### src/rtl/dpram_sc.sv
// Single-clock dual-port RAM: synchronous write, combinational (show-ahead) read.
// Contents are intentionally not reset.
module dpram_sc #(
  parameter int aw = 2,
  parameter int dw = 8
) (
  input  logic          ck,
  input  logic          wr,
  input  logic [aw-1:0] wa,
  input  logic [dw-1:0] di,
  input  logic          rd,
  input  logic [aw-1:0] ra,
  output logic [dw-1:0] dq
);

  localparam int depth = 2**aw;

  logic [dw-1:0] mem [depth];

  // Read data is combinational, so the read strobe carries no information here.
  logic unused_rd;
  assign unused_rd = rd;

  always_ff @(posedge ck) begin
    if (wr) mem[wa] <= di;
  end

  assign dq = mem[ra];

endmodule

### src/rtl/fifo_sc.sv
// Single-clock show-ahead FIFO with wrap-bit pointers, registered count/flags
// and sticky overflow/underflow indicators.
module fifo_sc #(
  parameter int aw = 2,
  parameter int dw = 8
) (
  input  logic          ck,
  input  logic          rst_n,
  input  logic          clr,
  input  logic          wr,
  input  logic [dw-1:0] di,
  input  logic          rd,
  output logic [dw-1:0] dq,
  output logic          full,
  output logic          empty,
  output logic [aw:0]   cnt,
  output logic          ovf,
  output logic          udf
);

  localparam int depth = 2**aw;

  logic [aw:0] wp, rp, cnt_nxt;
  logic        wa_ok, rd_ok;

  // clr suppresses both requests so storage and pointers stay untouched by them.
  assign rd_ok = rd & ~empty & ~clr;
  assign wa_ok = wr & ~clr & (~full | rd_ok);

  always_comb begin
    cnt_nxt = cnt;
    if (wa_ok && !rd_ok)      cnt_nxt = cnt + 1'b1;
    else if (rd_ok && !wa_ok) cnt_nxt = cnt - 1'b1;
  end

  always_ff @(posedge ck or negedge rst_n) begin
    if (!rst_n) begin
      wp    <= '0;
      rp    <= '0;
      cnt   <= '0;
      empty <= 1'b1;
      full  <= 1'b0;
      ovf   <= 1'b0;
      udf   <= 1'b0;
    end else if (clr) begin
      wp    <= '0;
      rp    <= '0;
      cnt   <= '0;
      empty <= 1'b1;
      full  <= 1'b0;
      ovf   <= 1'b0;
      udf   <= 1'b0;
    end else begin
      if (wa_ok) wp <= wp + 1'b1;
      if (rd_ok) rp <= rp + 1'b1;
      cnt   <= cnt_nxt;
      full  <= (cnt_nxt == (aw+1)'(depth));
      empty <= (cnt_nxt == '0);
      if (wr && full && !rd_ok) ovf <= 1'b1;
      if (rd && empty)          udf <= 1'b1;
    end
  end

  dpram_sc #(.aw(aw), .dw(dw)) u_ram (
    .ck (ck),
    .wr (wa_ok),
    .wa (wp[aw-1:0]),
    .di (di),
    .rd (rd_ok),
    .ra (rp[aw-1:0]),
    .dq (dq)
  );

endmodule

### config.mk
export PLATFORM = ihp-sg13g2
export DESIGN_NAME = fifo_sc
export DESIGN_NICKNAME = d
export VERILOG_FILES = /design/src/rtl/dpram_sc.sv /design/src/rtl/fifo_sc.sv
export SDC_FILE = /design/constraint.sdc
export NUM_CORES = 1
export LEC_CHECK = 0
export BUFFER_PORTS_ARGS = -buffer_cell sg13g2_buf_2
export CAP_MARGIN = 15
export CORE_ASPECT_RATIO = 0.5
export CORE_MARGIN = 20
export CORE_UTILIZATION = 45
export CTS_BUF_LIST = sg13g2_buf_8
export DETAILED_ROUTE_END_ITERATION = 16
export GPL_ROUTABILITY_DRIVEN = 0
export PLACE_DENSITY = 0.65
export SLEW_MARGIN = 20
export SYNTH_ARGS = -nofsm -noshare
export SYNTH_HDL_FRONTEND = slang
export SYNTH_SLANG_ARGS = --single-unit
### constraint.sdc
create_clock -name ck -period 2.1 [get_ports ck]
set_clock_uncertainty 0.2 [all_clocks]
set_input_delay 0.21 -clock ck [delete_from_list [all_inputs] [get_ports ck]]
set_output_delay 0.21 -clock ck [all_outputs]
set_load 0.05 [all_outputs]
==> results.json, run 1 <==
{
  "startpoint": "rp[0]$_DFFE_PN0P_",
  "worst-setup-path-type": "register to output pin",
  "dieWidth_microns": 166.5,
  "cts_buffers": 9,
  "crit_buf_inv": 2,
  "finalSetupTns_ns": 0,
  "synth_area_leader_cell": "dfrbpq_1",
  "taps": 0,
  "r2r-start": "empty$_DFF_PN1_",
  "vias_per_cell": 5.662,
  "start_util_pct": 47.15,
  "crit_top_cell": "buf_2",
  "p_per_area_mw_per_mm2": 576.7,
  "core-area_sq_mm": 0.007635,
  "syn_area_sq_mm": 0.003600,
  "grt-busiest-layer": "Metal2",
  "slew_headroom_pct": 84.77,
  "die_y_microns": 103.2,
  "fin_crit_ns": 1.530,
  "die-area_sq_mm": 0.01719,
  "drv_slew": 0,
  "min_from": "rd",
  "grt_max_degree": 9,
  "setup_violations": 0,
  "grt_pass1_vias": 1396,
  "std_cell_rows": 16,
  "netlist_instances": 147,
  "antenna_found_initial": 0,
  "firstDrtPassIters": 4,
  "slowest_delay_ns": 0.31,
  "metal2_usage_pct": 11.39,
  "post_cts_resized": 0,
  "numClockSinks": 43,
  "portBuffers": 27,
  "cts_setup_buffers": 0,
  "antenna_cells": 0,
  "min_path_type": "input pin to register",
  "seq_area_frac_synth_pct": 58.52,
  "drtIter0Drc": 74,
  "fin_nets": 232,
  "synth_common_cells": "dfrbpq_1, mux2_1, nor2_1",
  "drive_above_1_share_pct": 18.02,
  "worst_pin_slew_ns": 0.3820,
  "path_cells": "buf_2 > mux4_1 > buf_2",
  "crit_path_start_kind": "register",
  "ant_nets": 0,
  "yosysWarnings": 1,
  "via_count": 1257,
  "metal3_usage_pct": 7.760,
  "crit_fanout": 6,
  "route.detailed.drc": 0,
  "hold_viol": 0,
  "synth-main-ff-cell": "dfrbpq_1",
  "ys_ff_latch": 43,
  "total_power_mw": 2.504,
  "p_leak_nw": 230.0,
  "synth_most_common_cell": "dfrbpq_1",
  "syn_area_per_cell_sq_um": 24.49,
  "status": "finished clean",
  "grt.overflow.total": 0,
  "dp_hpwl_microns": 4179,
  "grt_use_total_pct": 4.675,
  "clkTransAtPathRegs_ns": 0.03,
  "wl_microns": 5615,
  "htreeDepth": 3,
  "multi_input_area_sq_mm": 0.001404,
  "crit_family": "buffers and inverters",
  "clk_latency_ns": 0.17,
  "ir_drop_mv": 4.510,
  "synth_top_area_share_pct": 58.52,
  "use_metal4_pct": 0,
  "crit_slowest_cell": "dfrbpq_1",
  "required_ns": 1.69,
  "fmax_mhz": 653.4,
  "cts_tree": "built",
  "endpoint_kind": "output pin",
  "wl_per_cell_microns": 25.29,
  "synth.area.top_cells": "dfrbpq_1, mux2_1, mux4_1, nor2_1, buf_1",
  "fin_crit_sh_pct": 72.88,
  "clock_path_buffers": 2,
  "cap_violations": 0,
  "rsz0062_at_grt": "no",
  "area_growth_syn_to_layout_pct": 20.61,
  "drv_fanout": 0,
  "critPathArrivalTime_ns": 1.12,
  "ys_types": 26,
  "root_buffer": "buf_8",
  "num-fill-cells": 400,
  "io_pins": 28,
  "grt_pass1_wl_microns": 8805,
  "seq_area_sq_mm": 0.002107
}
-- layout make-up --
| type | count | share of cell area (%) |
|---|---|---|
| Clock inverter | 5 | 0.6268 |
| Multi-Input combinational cell | 90 | 32.34 |
| Sequential cell | 43 | 48.52 |
| Clock buffer | 9 | 4.889 |
| Tie cell | 32 | 5.349 |
| Timing Repair Buffer | 36 | 7.397 |
| Inverter | 7 | 0.8776 |
-- logic make-up after synthesis --
group | count (synthesis) | synth area share, %
buf+inv | 13 | 2.268
xor+xnor | 4 | 1.613
mux | 43 | 26.11
compound gates | 10 | 3.074
simple gates | 33 | 8.216
other cells | 1 | 0.2016
flops | 43 | 58.52
-- worst paths after layout --
kind                                             end  slack (ns)  cells past startpoint
min in group asynchronous           cnt[0]$_DFF_PN0_        0.07                      1
max in group asynchronous          rp[1]$_DFFE_PN0P_        1.40                      2
min reg2reg                          udf$_DFFE_PN0P_        0.09                      2
max reg2reg                u_ram.mem[2][7]$_DFFE_PP_        0.69                      5
min                                  udf$_DFFE_PN0P_        0.04                      3
max                                            dq[3]        0.57                      3
-- routing by layer --
metal	wire [microns]	part of all wire, %
Metal4	66	1.2
Metal5	0	0
Metal3	2627	47
Metal2	2920	52
-- where the power goes --
group	switching (mW)	internal, mW
sequential	0.0850	1.42
combinational	0.235	0.231
clock	0.216	0.322
-- placed cells by master, fill, tap and decap left out, types with 2 or more instances in the layout --
cell type and n:
a21oi_1 4, a21o_1 2, buf_1 7, mux2_1 35, nand2_1 4, nor3_1 2
nand3_1 2, nor2_1 14, a221oi_1 2, mux4_1 8, tiehi 32, inv_1 12
buf_2 28, and2_1 2, nand2b_1 2, buf_8 9, dfrbpq_1 43, xnor2_1 3
-- timing repair --
item                       CTS  global route
setup endpoints to repair    0             0
hold endpoints to repair     1             0
hold buffers                 1             0
-- registers in the layout, indices dropped and copies added, names as in the netlist --
name / cells
cnt: 3
wp: 2
udf: 1
rp: 2
empty: 1
ovf: 1
u_ram.mem: 32
full: 1
-- metrics by stage --
step / utilization, % / hold WS (ns) / cells / area [sq um] / setup slack, ns
after global placement: 53.52 / 0.08432 / 207 / 4086 / 0.6204
after floorplan: - / 0.09867 / 178 / 3825 / 0.7619
after global routing: 56.87 / 0.03714 / 222 / 4342 / 0.5058
final: 56.87 / 0.03971 / 222 / 4342 / 0.5695
after CTS: 56.87 / 0.02925 / 222 / 4342 / 0.5407
after detailed placement: 53.52 / 0.08422 / 207 / 4086 / 0.6195
-- worst register-to-register path, stage delays in order, from the launching register on --
cell and delay, ns:
dfrbpq_1 0.20, nand2_2 0.11, a21o_1 0.18, nor4_2 0.09, buf_1 0.28, mux2_1 0.22
No activity file was read; power rests on OpenSTA's default activity.
==> run 2: changes to the inputs <==
- clock period: 2.1 -> 1.6 ns (I/O delays scaled with it)
==> run 2 against run 1 <==
Compared with the run above: combinational power is 35% higher; first-iteration DRC count is 11% lower; critical endpoint is now u_ram.mem[0][1]$_DFFE_PP_; register-to-register slack worse by 0.43 ns; routed wire length is 0.94% lower; non-clock buffer count is 9 higher; final area is 3.6% higher; via count is 2.0% lower; sequential power is 31% higher; critical path depth is 3 higher; core utilization is 2.0 points higher; global-route usage is 0.16 points higher.
==> results.json, run 2 (synthesized netlist as in run 1, its figures left out) <==
{
  "status": "finished clean",
  "root_buffer": "buf_8",
  "drv_slew": 0,
  "route.detailed.drc": 0,
  "min_from": "wr",
  "layout_commonest_cell": "dfrbpq_1",
  "regMostFlops": "u_ram.mem",
  "drtIter0Drc": 66,
  "cap_violations": 0,
  "clk_latency_ns": 0.17,
  "grt_use_total_pct": 4.836,
  "fin_nets": 241,
  "drv_fanout": 0,
  "core-area_sq_mm": 0.007635,
  "dieWidth_microns": 166.5,
  "r2r_end": "u_ram.mem[0][1]$_DFFE_PP_",
  "wl_metal2_microns": 2976,
  "via_count": 1232,
  "grt_pass1_wl_microns": 8985,
  "p_per_area_mw_per_mm2": 731.2,
  "final_cell_mix": "dfrbpq_1, mux2_1, buf_2, tiehi, nor2_1",
  "antenna_found_initial": 0,
  "die_y_microns": 103.2,
  "clock_path_buffers": 2,
  "min_path_type": "input pin to register",
  "wl_metal3_microns": 2570,
  "taps": 0,
  "post-place-ws_ns": 0.2515,
  "grt.overflow.total": 0,
  "io_pins": 28,
  "firstDrtPassIters": 4,
  "r2r-start": "empty$_DFF_PN1_",
  "cts_buffers": 9,
  "rr_worst_depth": 4,
  "fin_crit_sh_pct": 96.01,
  "clkTransAtPathRegs_ns": 0.03,
  "htreeDepth": 3,
  "fmax_mhz": 651.0,
  "numClockSinks": 43,
  "start_util_pct": 47.15,
  "regToRegSetupSlack_ns": 0.26,
  "cts_setup_buffers": 0,
  "p_leak_nw": 224.0,
  "wl_per_cell_microns": 24.08,
  "die-area_sq_mm": 0.01719,
  "num-fill-cells": 393,
  "worstHoldEndpoint": "ovf$_DFFE_PN0P_",
  "wl_metal4_microns": 15,
  "multi_input_area_sq_mm": 0.001404,
  "cts_tree": "built",
  "worst_pin_slew_ns": 0.2506,
  "fin_crit_ns": 1.536,
  "area_growth_syn_to_layout_pct": 24.90,
  "crit_path_start_kind": "input pin",
  "drive_above_1_share_pct": 19.05,
  "largest_reg_flops": 32,
  "wl_microns": 5562,
  "crit_fanout": 8,
  "required_ns": 1.45,
  "seq_area_sq_mm": 0.002107,
  "finalSetupTns_ns": 0,
  "rsz0062_at_grt": "no",
  "critPathArrivalTime_ns": 1.39,
  "std_cell_rows": 16,
  "portBuffers": 27,
  "setup_violations": 0,
  "ir_drop_mv": 5.191,
  "reg.largest.list": "u_ram.mem: 32 flops, cnt: 3 flops",
  "ant_nets": 0,
  "worstHoldPathCells": 3,
  "antenna_cells": 0,
  "worst-setup-path-type": "input pin to register",
  "endpoint_kind": "register",
  "layout_setup_ws_ns": 0.06388,
  "grt_max_degree": 9,
  "dp_hpwl_microns": 3845,
  "hold_viol": 0,
  "slew_headroom_pct": 90.01,
  "vias_per_cell": 5.333,
  "grt_pass1_vias": 1389
}
## run 2: routing by layer
| layer | share of wire (%) | vias up | GRT usage [%] |
|---|---|---|---|
| Metal1 | - | 704 | - |
| Metal2 | 54 | 524 | 11.74 |
| Metal3 | 46 | 4 | 8.060 |
| Metal4 | 0.27 | 0 | 0 |
| Metal5 | 0 | - | 0 |
## run 2: worst max-delay path, cell delays in order
cell and delay [ns]:
dlygate4sd3_1 0.34, buf_2 0.08, nand2_2 0.10, a21o_1 0.18
or4_1 0.33, mux2_1 0.18
## run 2: worst max path at each step
stage,depth (start not counted),slack (ns),endpoint,from
3_5_place_dp,5,0.25,u_ram.mem[0][0]$_DFFE_PP_,rd
6_report,6,0.06,u_ram.mem[0][1]$_DFFE_PP_,rd
3_3_place_gp,5,0.27,u_ram.mem[0][6]$_DFFE_PP_,rd
5_1_grt,6,0.04,u_ram.mem[0][2]$_DFFE_PP_,rd
2_1_floorplan,3,0.26,u_ram.mem[2][0]$_DFFE_PP_,full$_DFF_PN0_
4_1_cts,6,0.07,u_ram.mem[0][1]$_DFFE_PP_,rd
## run 2: cell type report
type / count / share of cell area [%]
flip-flops and latches: 43 / 46.85
tie cells: 32 / 5.165
inverters: 7 / 0.8475
repair buffers: 45 / 10.57
multi-input cells: 90 / 31.23
clock inverters: 5 / 0.6053
clock buffers: 9 / 4.722
## run 2: power by group
part	switching (mW)	internal [mW]	total, mW
Clock	0.274	0.422	0.696
Combinational	0.313	0.316	0.628
Sequential	0.106	1.86	1.96
Total	0.692	2.60	3.29
## run 2: through the flow
| step | utilization (%) | instances | cell area (sq um) | power (mW) | hold WS (ns) |
|---|---|---|---|---|---|
| 2_1_floorplan | - | 178 | 3825 | 2.433 | 0.05701 |
| 3_3_place_gp | 53.61 | 207 | 4093 | 2.586 | 0.08374 |
| 3_5_place_dp | 53.61 | 207 | 4093 | 2.596 | 0.08059 |
| 4_1_cts | 58.67 | 230 | 4480 | 3.323 | 0.002250 |
| 5_1_grt | 58.89 | 231 | 4496 | 3.422 | 0.02917 |
| 6_report | 58.89 | 231 | 4496 | 3.288 | 0.02511 |
## run 2: repair_timing
action	4_1_cts	5_1_grt
hold buffers	9	1
hold endpoints to repair	21	4
resized for setup	0	0
==> run 3: changes to the inputs <==
- CORE_MARGIN: 20 -> 22
==> run 3 against run 2 <==
Compared with the run above: critical path depth unchanged; flip-flop and latch count unchanged; worst hold slack worse by 0.014 ns; final area rose by 0.16%; global-route usage shrank 0.11 points; non-clock buffer count increased by 1; sequential power hardly changed; combinational power rose by 1%; clock power rose by 0.6%; routed wire length rose by 4.2%; total power rose by 0.36%.
==> results.json, run 3 (synthesized netlist as in run 1, its figures left out) <==
{
  "wl_microns": 5796,
  "crit_buf_inv": 2,
  "drtIter0Drc": 103,
  "cts_setup_buffers": 0,
  "root_buffer": "buf_8",
  "die-area_sq_mm": 0.01828,
  "metal2_usage_pct": 12.02,
  "clk_latency_ns": 0.17,
  "path_cells": "dlygate4sd3_1 > buf_2 > nand2_2 > a21o_1 > or4_2 > mux2_1",
  "firstDrtPassIters": 4,
  "crit_fanout": 8,
  "portBuffers": 27,
  "crit_path_start_kind": "input pin",
  "worstHoldPathCells": 2,
  "grt_pass1_vias": 1450,
  "std_cell_rows": 16,
  "grt_pass1_wl_microns": 9302,
  "core-area_sq_mm": 0.007635,
  "switching_share_pct": 21.31,
  "reg.largest.list": "u_ram.mem: 32 flops, cnt: 3 flops",
  "fin_nets": 242,
  "grt_use_total_pct": 4.729,
  "p_int_mw": 2.596,
  "grt_max_degree": 9,
  "crit_slowest_cell": "dlygate4sd3_1",
  "total_power_mw": 3.299,
  "fin_crit_ns": 1.536,
  "setup_violations": 0,
  "grt.overflow.total": 0,
  "slew_headroom_pct": 90.52,
  "slowest_delay_ns": 0.34,
  "ant_nets": 0,
  "p_sw_uw": 703.1,
  "die_y_microns": 107.2,
  "r2r-start": "empty$_DFF_PN1_",
  "final_cell_mix": "dfrbpq_1, mux2_1, tiehi",
  "r2r_end": "u_ram.mem[0][0]$_DFFE_PP_",
  "required_ns": 1.45,
  "cts_buffers": 9,
  "antenna_found_initial": 0,
  "status": "finished clean",
  "drive_above_1_share_pct": 18.97,
  "io_pins": 28,
  "regToRegSetupSlack_ns": 0.26,
  "fin_crit_sh_pct": 95.99,
  "area_growth_syn_to_layout_pct": 25.10,
  "worst_pin_slew_ns": 0.2378,
  "drv_slew": 0,
  "clkTransAtPathRegs_ns": 0.03,
  "metal3_usage_pct": 7.460,
  "grt-busiest-layer": "Metal2",
  "largest_reg_flops": 32,
  "hold_viol": 0,
  "cap_violations": 0,
  "use_metal4_pct": 0.1045,
  "cts_tree": "built",
  "min_from": "di[6]",
  "drv_fanout": 0,
  "wl_per_cell_microns": 24.98,
  "fmax_mhz": 651.1,
  "taps": 0,
  "critPathArrivalTime_ns": 1.39,
  "min_path_type": "input pin to register",
  "numClockSinks": 43,
  "ir_drop_mv": 5.350,
  "clockPowerShare_pct": 21.2,
  "dieWidth_microns": 170.5,
  "crit_family": "buffers and inverters",
  "clock_path_buffers": 2,
  "p_leak_nw": 227.3,
  "route.detailed.drc": 0,
  "endpoint_kind": "register",
  "combPwrFrac_pct": 19.2,
  "via_count": 1287,
  "htreeDepth": 3,
  "start_util_pct": 47.15,
  "p_per_area_mw_per_mm2": 732.6,
  "antenna_cells": 0,
  "rsz0062_at_grt": "no",
  "worst-setup-path-type": "input pin to register",
  "dp_hpwl_microns": 4306,
  "seq_power_share_pct": 59.6,
  "layout_commonest_cell": "dfrbpq_1",
  "finalSetupTns_ns": 0,
  "rr_worst_depth": 4,
  "worstHoldEndpoint": "u_ram.mem[3][6]$_DFFE_PP_",
  "regMostFlops": "u_ram.mem",
  "vias_per_cell": 5.547
}
-- run 3: what timing repair did --
item	CTS	global route
hold buffers	9	1
endpoints found under the hold margin	15	2
endpoints found under the setup margin	0	1
resized for setup	0	1
-- run 3: layout make-up --
class / count / area (sq um)
tie cells: 32 / 232.2
repair buffers: 46 / 480.8
flip-flops and latches: 43 / 2107
clock inverters: 5 / 27.22
fillers: 377 / 3132
inverters: 7 / 38.10
multi-input cells: 90 / 1406
clock buffers: 9 / 212.3
-- run 3: power groups by stage --
stage | Sequential [mW] | Combinational [mW] | Clock [mW]
CTS | 1.97 | 0.645 | 0.718
global route | 1.99 | 0.683 | 0.760
detailed placement | 1.98 | 0.628 | 0
global placement | 1.97 | 0.614 | 0
floorplan | 1.97 | 0.468 | 0
finish | 1.96 | 0.635 | 0.700
-- run 3: worst max-delay path by stage --
stage,startpoint,to,slack [ns],cells after the start
detailed placement,rd,u_ram.mem[0][0]$_DFFE_PP_,0.23,5
finish,rd,u_ram.mem[0][0]$_DFFE_PP_,0.06,6
global route,rd,u_ram.mem[2][6]$_DFFE_PP_,0.02,7
floorplan,full$_DFF_PN0_,u_ram.mem[2][0]$_DFFE_PP_,0.26,3
global placement,rd,u_ram.mem[0][2]$_DFFE_PP_,0.27,5
CTS,rd,u_ram.mem[0][0]$_DFFE_PP_,0.05,6
-- run 3: worst register-to-register path: stages (launching register included) --
cell and delay, ns:
dfrbpq_1 0.21, nand2_2 0.13, a21o_1 0.18, or4_2 0.32, mux2_1 0.18
-- run 3: metal layers --
metal   up-vias  wire length [microns]
Metal1      703                      -
Metal2      564                   3093
Metal3       20                   2584
Metal4        0                    119
Metal5        -                      0
-- run 3: per-stage QoR --
stage               setup WS [ns]  hold slack [ns]  instance area [sq um]  std cells  utilization [%]
finish                    0.06422          0.01089                   4503        232            58.98
floorplan                  0.2619          0.05701                   3825        178                -
global route              0.01655         0.003854                   4503        232            58.98
global placement           0.2734          0.08477                   4099        208            53.68
detailed placement         0.2276          0.08724                   4099        208            53.68
CTS                       0.04696         0.002656                   4485        231            58.75
